$ cat config.mk
export PLATFORM = ihp-sg13g2
export DESIGN_NAME = mem_access_unit
export DESIGN_NICKNAME = d
export VERILOG_FILES = /design/src/rtl/mem_pkg.sv /design/src/rtl/mem_access_unit_load_store_align.sv /design/src/rtl/mem_access_unit.sv
export SDC_FILE = /design/constraint.sdc
export NUM_CORES = 1
export LEC_CHECK = 0
export ABC_CLOCK_PERIOD_IN_PS = 2410
export BUFFER_PORTS_ARGS = -buffer_cell sg13g2_buf_4
export CAP_MARGIN = 20
export CORE_AREA = 20 20 287 224
export DETAILED_ROUTE_END_ITERATION = 6
export DIE_AREA = 0 0 307 244
export PLACE_DENSITY = 0.69
export SLEW_MARGIN = 20
export SYNTH_ARGS = -nofsm -noshare
export SYNTH_HDL_FRONTEND = slang
export SYNTH_SLANG_ARGS = --single-unit
$ cat constraint.sdc
create_clock -name clk -period 2.41 [get_ports clk]
set_clock_uncertainty 0.1 [all_clocks]
set_input_delay 0.241 -clock clk [delete_from_list [all_inputs] [get_ports clk]]
set_output_delay 0.241 -clock clk [all_outputs]
set_load 0.02 [all_outputs]
$ cat src/rtl/mem_pkg.sv
// Shared types for the memory access unit: access sizes, FSM states,
// writeback select codes and the MEM/WB control payload.
package mem_pkg;

  typedef enum logic [1:0] {
    LS_BYTE   = 2'b00,
    LS_HALF   = 2'b01,
    LS_WORD   = 2'b10,
    LS_DOUBLE = 2'b11
  } ls_type_e;

  typedef enum logic [1:0] {
    IDLE = 2'b00,
    REQ  = 2'b01,
    RESP = 2'b10
  } state_e;

  localparam logic [1:0] WB_SEL_ALU = 2'd0;
  localparam logic [1:0] WB_SEL_MEM = 2'd1;
  localparam logic [1:0] WB_SEL_PC  = 2'd2;

  // Control part of the MEM/WB entry; data fields are width-parameterised in the top.
  typedef struct packed {
    logic       write_en;
    logic [1:0] sel;
    logic       misalign;
  } wb_ctrl_t;

endpackage

$ cat src/rtl/mem_access_unit_load_store_align.sv
// Combinational lane logic: aligned address, byte enables, store lane shift,
// load lane extraction/extension and misalign detection.
// Optional feature macro: MEM_MISALIGN_TRAP_EN (enables misalign detection).
module load_store_align
  import mem_pkg::*;
#(
  parameter int unsigned XLEN       = 32,
  parameter int unsigned ADDR_WIDTH = 32,
  parameter int unsigned BE_W       = XLEN / 8,
  parameter int unsigned OFF_W      = $clog2(XLEN / 8)
) (
  input  logic [XLEN-1:0]       addr,
  input  logic [1:0]            ls_type,
  input  logic                  ls_unsigned,
  input  logic [XLEN-1:0]       store_data,
  input  logic [XLEN-1:0]       rdata,
  output logic [ADDR_WIDTH-1:0] req_addr_c,
  output logic [XLEN-1:0]       wdata_c,
  output logic [BE_W-1:0]       be_c,
  output logic [XLEN-1:0]       load_data_c,
  output logic                  misalign_c
);

  ls_type_e              eff_type;
  logic [OFF_W-1:0]      off_raw;
  logic [OFF_W-1:0]      low_mask;
  logic [OFF_W-1:0]      off;
  logic [OFF_W+2:0]      bit_sh;
  logic [7:0]            base_be;
  logic [XLEN-1:0]       shifted;
  logic [XLEN-1:0]       lo_mask;
  logic                  sign_bit;
  logic [ADDR_WIDTH-1:0] full_addr;

  // Size decode; doubles collapse to words on a 32-bit datapath.
  always_comb begin
    eff_type = ls_type_e'(ls_type);
    if (XLEN == 32 && eff_type == LS_DOUBLE) eff_type = LS_WORD;
  end

  // Offset within the lane, truncated to natural alignment of the access size.
  assign off_raw  = addr[OFF_W-1:0];
  assign low_mask = (OFF_W'(1) << eff_type) - OFF_W'(1);
  assign off      = off_raw & ~low_mask;
  assign bit_sh   = {off, 3'b000};

`ifdef MEM_MISALIGN_TRAP_EN
  assign misalign_c = |(off_raw & low_mask);
`else
  assign misalign_c = 1'b0;
`endif

  assign full_addr  = ADDR_WIDTH'(addr);
  assign req_addr_c = {full_addr[ADDR_WIDTH-1:OFF_W], OFF_W'(0)};

  // Per-size byte mask, lane mask and extension sign bit.
  always_comb begin
    base_be  = 8'h01;
    lo_mask  = XLEN'(8'hFF);
    sign_bit = shifted[7];
    case (eff_type)
      LS_HALF: begin
        base_be  = 8'h03;
        lo_mask  = XLEN'(16'hFFFF);
        sign_bit = shifted[15];
      end
      LS_WORD: begin
        base_be  = 8'h0F;
        lo_mask  = XLEN'(32'hFFFF_FFFF);
        sign_bit = shifted[31];
      end
      LS_DOUBLE: begin
        base_be  = 8'hFF;
        lo_mask  = '1;
        sign_bit = 1'b0;
      end
      default: ;
    endcase
  end

  assign be_c        = BE_W'(base_be) << off;
  assign wdata_c     = store_data << bit_sh;
  assign shifted     = rdata >> bit_sh;
  assign load_data_c = (shifted & lo_mask) | ((!ls_unsigned && sign_bit) ? ~lo_mask : '0);

endmodule

$ cat src/rtl/mem_access_unit.sv
// Memory stage with valid/ready request and response handshake; stalls
// upstream while an access is outstanding and registers the MEM/WB entry.
// Optional feature macro: MEM_MISALIGN_TRAP_EN (misaligned accesses fault in 1 cycle).
module mem_access_unit
  import mem_pkg::*;
#(
  parameter int unsigned XLEN       = 32,
  parameter int unsigned ADDR_WIDTH = 32,
  parameter int unsigned REG_BITS   = 5,
  parameter int unsigned BE_W       = XLEN / 8,
  parameter int unsigned OFF_W      = $clog2(XLEN / 8)
) (
  input  logic                  clk,
  input  logic                  rstn,
  input  logic                  in_valid,
  output logic                  in_ready,
  input  logic [REG_BITS-1:0]   in_rd,
  input  logic                  in_write_en,
  input  logic                  in_mem_read,
  input  logic                  in_mem_write,
  input  logic [1:0]            in_ls_type,
  input  logic                  in_ls_unsigned,
  input  logic [1:0]            in_wb_sel,
  input  logic [XLEN-1:0]       in_alu_out,
  input  logic [XLEN-1:0]       in_store_data,
  input  logic [XLEN-1:0]       in_return_pc,
  output logic                  req_valid,
  input  logic                  req_ready,
  output logic                  req_we,
  output logic [ADDR_WIDTH-1:0] req_addr,
  output logic [XLEN-1:0]       req_wdata,
  output logic [BE_W-1:0]       req_be,
  input  logic                  rsp_valid,
  input  logic [XLEN-1:0]       rsp_rdata,
  output logic                  wb_valid,
  output logic [REG_BITS-1:0]   wb_rd,
  output logic                  wb_write_en,
  output logic [XLEN-1:0]       wb_alu_out,
  output logic [XLEN-1:0]       wb_load_data,
  output logic [XLEN-1:0]       wb_return_pc,
  output logic [1:0]            wb_sel,
  output logic                  wb_misalign
);

  state_e              state_q, state_d;
  logic                capture, done_idle, done_hold;
  logic                in_is_mem, in_fault;

  logic [REG_BITS-1:0] hold_rd;
  logic                hold_write_en, hold_mem_write, hold_ls_unsigned;
  logic [1:0]          hold_ls_type, hold_wb_sel;
  logic [XLEN-1:0]     hold_alu_out, hold_return_pc;

  wb_ctrl_t            wb_ctrl_q;

  logic                  sel_in;
  logic [XLEN-1:0]       a_addr;
  logic [1:0]            a_type;
  logic                  a_uns;
  logic [ADDR_WIDTH-1:0] req_addr_c;
  logic [XLEN-1:0]       wdata_c, load_data_c;
  logic [BE_W-1:0]       be_c;
  logic                  misalign_c;

  // Lane logic sees the incoming instruction in IDLE and the held one otherwise.
  assign sel_in    = (state_q == IDLE);
  assign a_addr    = sel_in ? in_alu_out     : hold_alu_out;
  assign a_type    = sel_in ? in_ls_type     : hold_ls_type;
  assign a_uns     = sel_in ? in_ls_unsigned : hold_ls_unsigned;
  assign in_is_mem = in_mem_read | in_mem_write;
  assign in_fault  = in_is_mem & misalign_c;

  load_store_align #(
    .XLEN       (XLEN),
    .ADDR_WIDTH (ADDR_WIDTH),
    .BE_W       (BE_W),
    .OFF_W      (OFF_W)
  ) u_align (
    .addr        (a_addr),
    .ls_type     (a_type),
    .ls_unsigned (a_uns),
    .store_data  (in_store_data),
    .rdata       (rsp_rdata),
    .req_addr_c  (req_addr_c),
    .wdata_c     (wdata_c),
    .be_c        (be_c),
    .load_data_c (load_data_c),
    .misalign_c  (misalign_c)
  );

  assign in_ready  = (state_q == IDLE);
  assign req_valid = (state_q == REQ);

  // FSM state register.
  always_ff @(posedge clk or negedge rstn) begin
    if (!rstn) state_q <= IDLE;
    else       state_q <= state_d;
  end

  // Next state and completion strobes.
  always_comb begin
    state_d   = state_q;
    capture   = 1'b0;
    done_idle = 1'b0;
    done_hold = 1'b0;
    case (state_q)
      IDLE: if (in_valid) begin
        capture = 1'b1;
        if (in_is_mem && !in_fault) state_d = REQ;
        else                        done_idle = 1'b1;
      end
      REQ: if (req_ready) begin
        if (hold_mem_write) begin
          done_hold = 1'b1;
          state_d   = IDLE;
        end else begin
          state_d   = RESP;
        end
      end
      RESP: if (rsp_valid) begin
        done_hold = 1'b1;
        state_d   = IDLE;
      end
      default: state_d = IDLE;
    endcase
  end

  // Holding registers, request registers and the MEM/WB entry.
  always_ff @(posedge clk or negedge rstn) begin
    if (!rstn) begin
      hold_rd          <= '0;
      hold_write_en    <= 1'b0;
      hold_mem_write   <= 1'b0;
      hold_ls_unsigned <= 1'b0;
      hold_ls_type     <= '0;
      hold_wb_sel      <= '0;
      hold_alu_out     <= '0;
      hold_return_pc   <= '0;
      req_we           <= 1'b0;
      req_addr         <= '0;
      req_wdata        <= '0;
      req_be           <= '0;
      wb_valid         <= 1'b0;
      wb_rd            <= '0;
      wb_ctrl_q        <= '0;
      wb_alu_out       <= '0;
      wb_load_data     <= '0;
      wb_return_pc     <= '0;
    end else begin
      wb_valid <= done_idle | done_hold;
      if (capture) begin
        hold_rd          <= in_rd;
        hold_write_en    <= in_write_en;
        hold_mem_write   <= in_mem_write;
        hold_ls_unsigned <= in_ls_unsigned;
        hold_ls_type     <= in_ls_type;
        hold_wb_sel      <= in_wb_sel;
        hold_alu_out     <= in_alu_out;
        hold_return_pc   <= in_return_pc;
        req_we           <= in_mem_write;
        req_addr         <= req_addr_c;
        req_wdata        <= wdata_c;
        req_be           <= be_c;
      end
      if (done_idle) begin
        wb_rd        <= in_rd;
        wb_ctrl_q    <= '{write_en: in_write_en & ~in_fault, sel: in_wb_sel, misalign: in_fault};
        wb_alu_out   <= in_alu_out;
        wb_load_data <= '0;
        wb_return_pc <= in_return_pc;
      end else if (done_hold) begin
        wb_rd        <= hold_rd;
        wb_ctrl_q    <= '{write_en: hold_write_en, sel: hold_wb_sel, misalign: 1'b0};
        wb_alu_out   <= hold_alu_out;
        wb_load_data <= (state_q == RESP) ? load_data_c : '0;
        wb_return_pc <= hold_return_pc;
      end
    end
  end

  assign wb_write_en = wb_ctrl_q.write_en;
  assign wb_sel      = wb_ctrl_q.sel;
  assign wb_misalign = wb_ctrl_q.misalign;

endmodule

* Word level (Yosys, flattened, before mapping)
Index checks and enable logic that the tools add are counted.
Storage, ports and cells: bits of input ports 146, bits in registers 250, output and inout bits 177, word-level logic and storage cells 82
Cells by class: bitwise logic cells 7, shifts and indexed selects 4, reduce and logical (&&, ||, !) cells 6, equal/unequal tests 10, $add $sub $neg 1, mux-type cells 34
Operators with widths (number):
- 32-bit two-way mux | 9
- 32-bit one-hot mux with 2 select lines | 1
- 32-bit bitwise AND | 1
- 32-bit inverter | 1
- 32-bit bitwise OR | 1
- 32-bit by 5-bit << shifter with 32-bit output | 1
- 32-bit by 5-bit right shift with 32-bit output | 1
- 2-bit two-way mux | 7
- 4-bit one-hot mux with 3 select lines | 1
- 5-bit two-way mux | 2
- 1-bit two-way mux | 9
- 2-bit equality test (second input constant) | 4
- 4-bit two-way mux | 2
- 2-bit != test (second input constant) | 3
- 2-bit one-hot mux with 3 select lines | 1
- 2-bit by 1-bit equality test with 1-bit output (second input constant) | 2
- 4-bit AND reduction | 1
- 4-bit by 2-bit << shifter with 4-bit output | 1
- 1-bit one-hot mux with 3 select lines | 1
- 2-bit bitwise AND | 1
- 2-bit zero test | 1
- 2-bit by 1-bit != test with 1-bit output (second input constant) | 1
- 2-bit inverter | 1
- 1-bit bitwise OR | 2
- other kinds (7) | 7

* Longest topological paths before layout
Gate-level depths: netlist (run 1).
word-level depth 16, depth in mapped cells 12, mapped depth without buffers 7

* Modules after synthesis
A second synthesis (run 1) with hierarchy kept.
Unflattened totals: cell total of the unflattened synthesis 1006, area, all modules 22498.2 µm²
By module, submodules not included:
- mem_access_unit | cells an instance 743, sequential area each 12345.2 µm², instances 1, area an instance 19922.0 µm²
- load_store_align | cells an instance 263, sequential area each 0.0 µm², instances 1, area an instance 2576.1 µm²

* Worst setup path after synthesis (run 1)
OpenSTA, ideal clock, no wires.
path kind register to register, from register state_q[0], to register wb_load_data[31], data arrival time 1257 ps, clock period less this slack 1477 ps, setup slack 933 ps, stages on the path, launching flop included 11, data required time 2190 ps, buffers on the path 4, setup time 120 ps, path through dfrbpq_1 > buf_8 > or2_1 > buf_4 > mux2_1 > buf_8 > mux2_1 > mux2_2 > a21oi_2 > buf_8 > nand2_2
Between the ends: cells in the longest elaborated chain, start to end 16, elaborated cells on any way between the ends 31, those cells by class add/sub (1); eq/ne (6); shift (2); mux (12); bitwise (5); reduce/logical (5)
Ends and longest elaborated chain:
- start, declared | RTL line mem_access_unit.sv:45 | state_e state_q, state_d;
- start signal, assigned | RTL line mem_access_unit.sv:97 | else state_q <= state_d;
- 2-bit zero test | RTL line mem_access_unit.sv:66, mem_access_unit.sv:106
- 2-bit two-way mux | RTL line mem_access_unit.sv:68 | assign a_type = sel_in ? in_ls_type : hold_ls_type;
- 2-bit equality test | RTL line mem_access_unit_load_store_align.sv:38 | if (XLEN == 32 && eff_type == LS_DOUBLE) eff_type = LS_WORD;
- 2-bit two-way mux | RTL line mem_access_unit_load_store_align.sv:38
- 1-bit by 2-bit << shifter with 2-bit output | RTL line mem_access_unit_load_store_align.sv:43 | assign low_mask = (OFF_W'(1) << eff_type) - OFF_W'(1);
- 2-bit subtractor | RTL line mem_access_unit_load_store_align.sv:43
- 2-bit inverter | RTL line mem_access_unit_load_store_align.sv:44 | assign off = off_raw & ~low_mask;
- 2-bit bitwise AND | RTL line mem_access_unit_load_store_align.sv:44
- 32-bit by 5-bit right shift with 32-bit output | RTL line mem_access_unit_load_store_align.sv:83 | assign shifted = rdata >> bit_sh;
- 1-bit one-hot mux with 3 select lines | RTL line mem_access_unit_load_store_align.sv:61 | case (eff_type)
- 1-bit logical AND | RTL line mem_access_unit_load_store_align.sv:84 | assign load_data_c = (shifted & lo_mask) | ((!ls_unsigned && sign_bit) ? ~lo_mask : '0);
- 32-bit two-way mux | RTL line mem_access_unit_load_store_align.sv:84
- 32-bit bitwise OR | RTL line mem_access_unit_load_store_align.sv:84
- 32-bit two-way mux | RTL line mem_access_unit.sv:175 | wb_load_data <= (state_q == RESP) ? load_data_c : '0;
- 32-bit two-way mux | RTL line mem_access_unit.sv:171 | end else if (done_hold) begin
- 32-bit two-way mux | RTL line mem_access_unit.sv:165 | if (done_idle) begin
- end signal, assigned | RTL line mem_access_unit.sv:175
- end, declared | RTL line mem_access_unit.sv:39 | output logic [XLEN-1:0] wb_load_data,
Parallel ways exist; a longest one is shown, timed or not. The select of a mux whose other input is x is not followed. A chain may end at the register's enable or synchronous reset.

* Final worst setup path (run 1)
from register state_q[0], to register wb_load_data[24]
Same word-level chain as after synthesis.

==> results of run 1 <==
==> routing by layer <==
metal	vias to the layer above	share of wire [%]	GRT usage (%)
Metal1	4412	-	-
Metal2	3945	49	18.8
Metal3	60	50	15.2
Metal4	4	0.66	0
Metal5	-	0.062	0
==> final cells by class <==
class,instances,area share (%)
clock buffers,42,6.32
clock inverters,1,0.0201
inverters,29,0.584
multi-input cells,611,26.2
flip-flops and latches,249,45.1
tie cells,3,0.0805
repair buffers,467,21.7
==> layout by cell type (no fill, tap or decap), types with 3 or more instances in the layout <==
master           n
nand3_1         10
nor4_1           3
a21oi_1        145
nor2b_1          4
buf_16          33
buf_8           11
nor2_1          77
dfrbpq_1       249
buf_1          127
inv_1           30
a22oi_1         48
mux2_1         173
tielo            3
buf_2            6
and2_1          79
nand2_2         12
buf_4          319
o21ai_1         22
dlygate4sd3_1   13
nand2_1         26
nand2b_1         3
==> worst reg2reg max path, stage delays in order (launching register included) <==
cell,delay [ns]
dfrbpq_1,0.23
or2_1,0.18
mux2_1,0.21
buf_1,0.19
mux2_1,0.20
mux2_2,0.15
a21oi_2,0.20
buf_1,0.21
nand2_2,0.07
==> power by group through the flow <==
stage	Combinational, mW	Sequential, mW	Clock, mW
2_1_floorplan	2.10	9.34	0
3_3_place_gp	5.15	8.85	0
3_5_place_dp	5.21	8.87	0
4_1_cts	5.23	8.85	3.52
5_1_grt	5.58	8.98	3.67
6_report	5.17	8.83	3.48
==> worst min path at each step <==
stage                           from                to  slack [ns]  cells past startpoint
finish                      in_rd[4]          wb_rd[4]        0.03                      3
global route        in_return_pc[13]  wb_return_pc[13]      0.0002                      3
CTS                 in_store_data[4]      req_wdata[4]      0.0003                      3
detailed placement         req_be[3]         req_be[3]        0.19                      2
global placement       req_wdata[20]     req_wdata[20]        0.18                      2
floorplan                 hold_rd[0]        hold_rd[0]        0.20                      1
==> through the flow <==
| step | hold WS [ns] | cell area [sq um] |
|---|---|---|
| after detailed placement | 0.190 | 25100 |
| after CTS | 0.000321 | 26900 |
| final | 0.0290 | 27000 |
| after floorplan | 0.200 | 20100 |
| after global placement | 0.180 | 25100 |
| after global routing | 0.000174 | 27000 |
==> logic make-up after synthesis <==
group | share of synthesized area, %
mux | 15.7
buf+inv | 4.05
other cells | 0.0361
compound gates | 10.3
simple gates | 9.16
flops | 60.7
==> state kept, by name, summed over array words and instances, names as in the netlist, 4 cells and up <==
name / count
hold_alu_out: 32
hold_rd: 5
hold_return_pc: 32
req_addr: 30
req_be: 4
req_wdata: 32
wb_alu_out: 32
wb_load_data: 32
wb_rd: 5
wb_return_pc: 32
==> out/results.ini, run 1 <==
[power]
p_clk_share_pct=19.9
swShare_pct=25.1
combPwrFrac_pct=29.6
seqPwrFrac_pct=50.5
internal_power_mw=13.1
ir_worst_vdd_mv=6.51
power_density_mw_per_mm2=647
total_power_mw=17.5
p_leak_nw=1880
power.switching_mw=4.38

[grt]
grt_use_total_pct=8.41
grt_max_degree=9
antenna_found_initial=0
grt_pass1_wl_microns=71900
grt-ovfl-total=0
grt_pass1_vias=9331

[setup_path]
critPathSlowestCell=dfrbpq_1
cp-endpoint=wb_load_data[24]
rr_endpoint=wb_load_data[24]
cp-startpoint=state_q[0]
r2r_cells=8
required_ns=2.48
r2r_setup_slack_ns=0.54
path_cells=or2_1 > mux2_1 > buf_1 > mux2_1 > mux2_2 > a21oi_2 > buf_1 > nand2_2
cp_num_buf_inv=2
cp.depth=8
path_delay_family=multiplexers
crit_type=reg -> reg
cp_max_fo=8
timing.rr.start=state_q[0]
cp-end-kind=flip-flop
slowest_delay_ns=0.23
start_kind=flip-flop
arrival_ns=1.94

[drt]
wire_per_inst_microns=34.7
drt-metal2-wl_microns=24000
drt_iter0_markers=287
postRouteAntennaNets=0
drc_errors=0
routed_wl_microns=48600
metal4_length_microns=320
drt-vias-per-instance=6.01
drt_pre_antenna_iters=4
wl_metal3_microns=24300
vias=8421

[layout]
diodes=0
layout.nets=1548
syn_to_final_growth_pct=34.5
seq_area_sq_mm=0.0122
drive_gt1_share_pct=27.4
postLayoutCoreUtil_pct=50.7
multi_input_area_sq_mm=0.00708
fin_cells=1402
n_fill_cell=2889

[clock_tree]
cts_buffers=41
clkTransAtPathRegs_ns=0.03
max-clock-path-buffers=3
postCtsSetupBuffers=0
insertion_delay_ns=0.29
cts_hold_buf=4
cts_htree_levels=3
cts_tree=built
cts.sinks=249
root_buffer=buf_8
cts_resized=0

[sta]
drv_fanout=0
hold_viol=0
rsz0062_at_grt=false
relSlewSlack_pct=85.8
setup_violations=0
period_share_pct=77.6
worstMarginPinSlew_ns=0.356
finalCriticalPeriod_ns=1.87
slew_violations=0
setup_ws_ns=0.541
fmax_ghz=0.535
tns_ns=0

[synthesis]
synthTopCellsByCount=dfrbpq_1, mux2_1, a21oi_1
synth-seq-cells=249
yosys.area.top_type=dfrbpq_1
synth.distinct_cells=26
ys_top_cells_by_area=dfrbpq_1, mux2_1, a21oi_1
synth-seq-area-share_pct=60.7
synthFlopType=dfrbpq_1
ys_warn_count=1
synth.top_cell.area_share_pct=60.7
synthesis.area_sq_mm=0.0201
avgSynthCellArea_sq_um=20.8
yosysMostFrequentCell=dfrbpq_1
synth_cells=964

[placement]
gp_congestion=0.612
dp_cells=1346
io_buffers=319
dp_hpwl_microns=39400
place_ws_ns=0.541

[outcome]
status=finished, final reports clean

[floorplanning]
boundaryPins=323
die_h_microns=244
die-area_sq_mm=0.0749
core_sq_mm=0.0534
initial_core_util_pct=37.7
die_x_microns=307
num_rows=53
taps=0

[min_path]
min_path_type=in -> reg

[job]
cap_violations=0

No activity file was read; power rests on OpenSTA's default activity.
==> inputs of run 2 (changes only) <==
ABC_CLOCK_PERIOD_IN_PS = 1700   (was 2410)
PLACE_DENSITY = 0.71   (was 0.69)
clock period = 1.7 ns   (was 2.41 ns; I/O delays follow)
==> run 2 against run 1 <==
Register-to-register slack got worse by 0.43 ns; wire length grew 5.5%; global-route usage rose by 0.50 points; critical path depth rose by 2; largest power group unchanged.
==> out/results.ini, run 2 (synthesis results as in run 1) <==
[setup_path]
cp-end-kind=flip-flop
cp_max_fo=8
crit_type=in -> reg
r2r_cells=9
required_ns=1.77
start_kind=primary input
arrival_ns=1.70

[sta]
setup_violations=0
finalCriticalPeriod_ns=1.63
fin_hold_ws_ns=0.0717
worstMarginPinSlew_ns=0.381
tns_ns=0
fmax_ghz=0.614
hold_viol=0
period_share_pct=95.9
slew_violations=0
relSlewSlack_pct=84.8
drv_fanout=0

[clock_tree]
max-clock-path-buffers=3
clkTransAtPathRegs_ns=0.03
insertion_delay_ns=0.30
root_buffer=buf_8
cts_buffers=41
cts.sinks=249
cts_tree=built
cts_htree_levels=3

[layout]
drive_gt1_share_pct=27.4
diodes=0
n_fill_cell=2717
multi_input_area_sq_mm=0.00708
final_common_cell=buf_4
syn_to_final_growth_pct=43.6
mostFrequentLayoutCells=buf_4, dfrbpq_1, mux2_1, a21oi_1, buf_1
seq_area_sq_mm=0.0122
layout.nets=1665

[placement]
dp_hpwl_microns=39600
gp_congestion=0.610
io_buffers=319

[drt]
wire_per_inst_microns=33.8
routed_wl_microns=51300
drc_errors=0
drt-vias-per-instance=5.91
drt_pre_antenna_iters=4
postRouteAntennaNets=0
drt_iter0_markers=339
vias=8977

[floorplanning]
die_x_microns=307
taps=0
core_sq_mm=0.0534
boundaryPins=323
die-area_sq_mm=0.0749
initial_core_util_pct=37.7
die_h_microns=244
num_rows=53

[grt]
grt-ovfl-total=0
grt_pass1_vias=10000
grt_pass1_wl_microns=76500
grt_use_total_pct=8.91
grt_max_degree=9
antenna_found_initial=0

[outcome]
status=finished, final reports clean

[min_path]
min_path_type=in -> reg
holdPathStages=4

[power]
p_leak_nw=1820
power_density_mw_per_mm2=871
ir_worst_vdd_mv=10.8

[job]
cap_violations=0

[run 2: cell type report]
| class | count | area share [%] |
|---|---|---|
| Inverter | 29 | 0.547 |
| Sequential cell | 249 | 42.3 |
| Multi-Input combinational cell | 611 | 24.5 |
| Timing Repair Buffer | 584 | 26.6 |
| Tie cell | 3 | 0.0755 |
| Clock buffer | 42 | 5.92 |
| Clock inverter | 1 | 0.0189 |
[run 2: worst paths after layout]
path	from	slack, ns	end
max reg2reg	state_q[0]	0.11	wb_write_en
min in group asynchronous	rstn	0.39	hold_return_pc[2]
max	in_ls_type[0]	0.07	wb_load_data[30]
min	in_valid	0.07	state_q[0]
min reg2reg	req_wdata[23]	0.19	req_wdata[23]
max in group asynchronous	rstn	0.49	hold_alu_out[28]
[run 2: per-stage QoR]
step	util (%)	total power, mW	cells	worst slack [ns]	cell area (sq um)
detailed placement	47.6	20.0	1370	0.0634	25400
CTS	54.0	25.2	1516	0.0214	28800
global route	54.1	26.2	1519	-0.00116	28900
floorplan	-	16.2	966	0.223	20100
finish	54.1	25.1	1519	0.0704	28900
global placement	47.6	19.9	1370	0.122	25400
[run 2: worst max-delay path, stage by stage]
cell           delay [ns]
dlygate4sd3_1        0.38
buf_4                0.09
nor4_1               0.19
a21o_1               0.16
nand2_2              0.07
buf_1                0.08
mux2_2               0.15
a21oi_2              0.17
buf_4                0.18
nand2_1              0.07
[run 2: per-layer routing]
layer | share of wire (%) | routed length [microns] | track usage [%]
Metal4 | 0.41 | 212 | 0
Metal3 | 49 | 25100 | 15.7
Metal5 | 0 | 0 | 0
Metal2 | 51 | 26000 | 20.4
[run 2: repair_timing]
item                                    CTS  global route
endpoints found under the setup margin    0            33
setup buffers                             0             3
hold buffers                            103             0
resized for setup                         0             4
hold endpoints to repair                206             0
[run 2: report_power, final]
group          internal, mW  switching, mW
Sequential             11.5           1.04
Clock                  3.21           1.73
Combinational          4.08           3.57
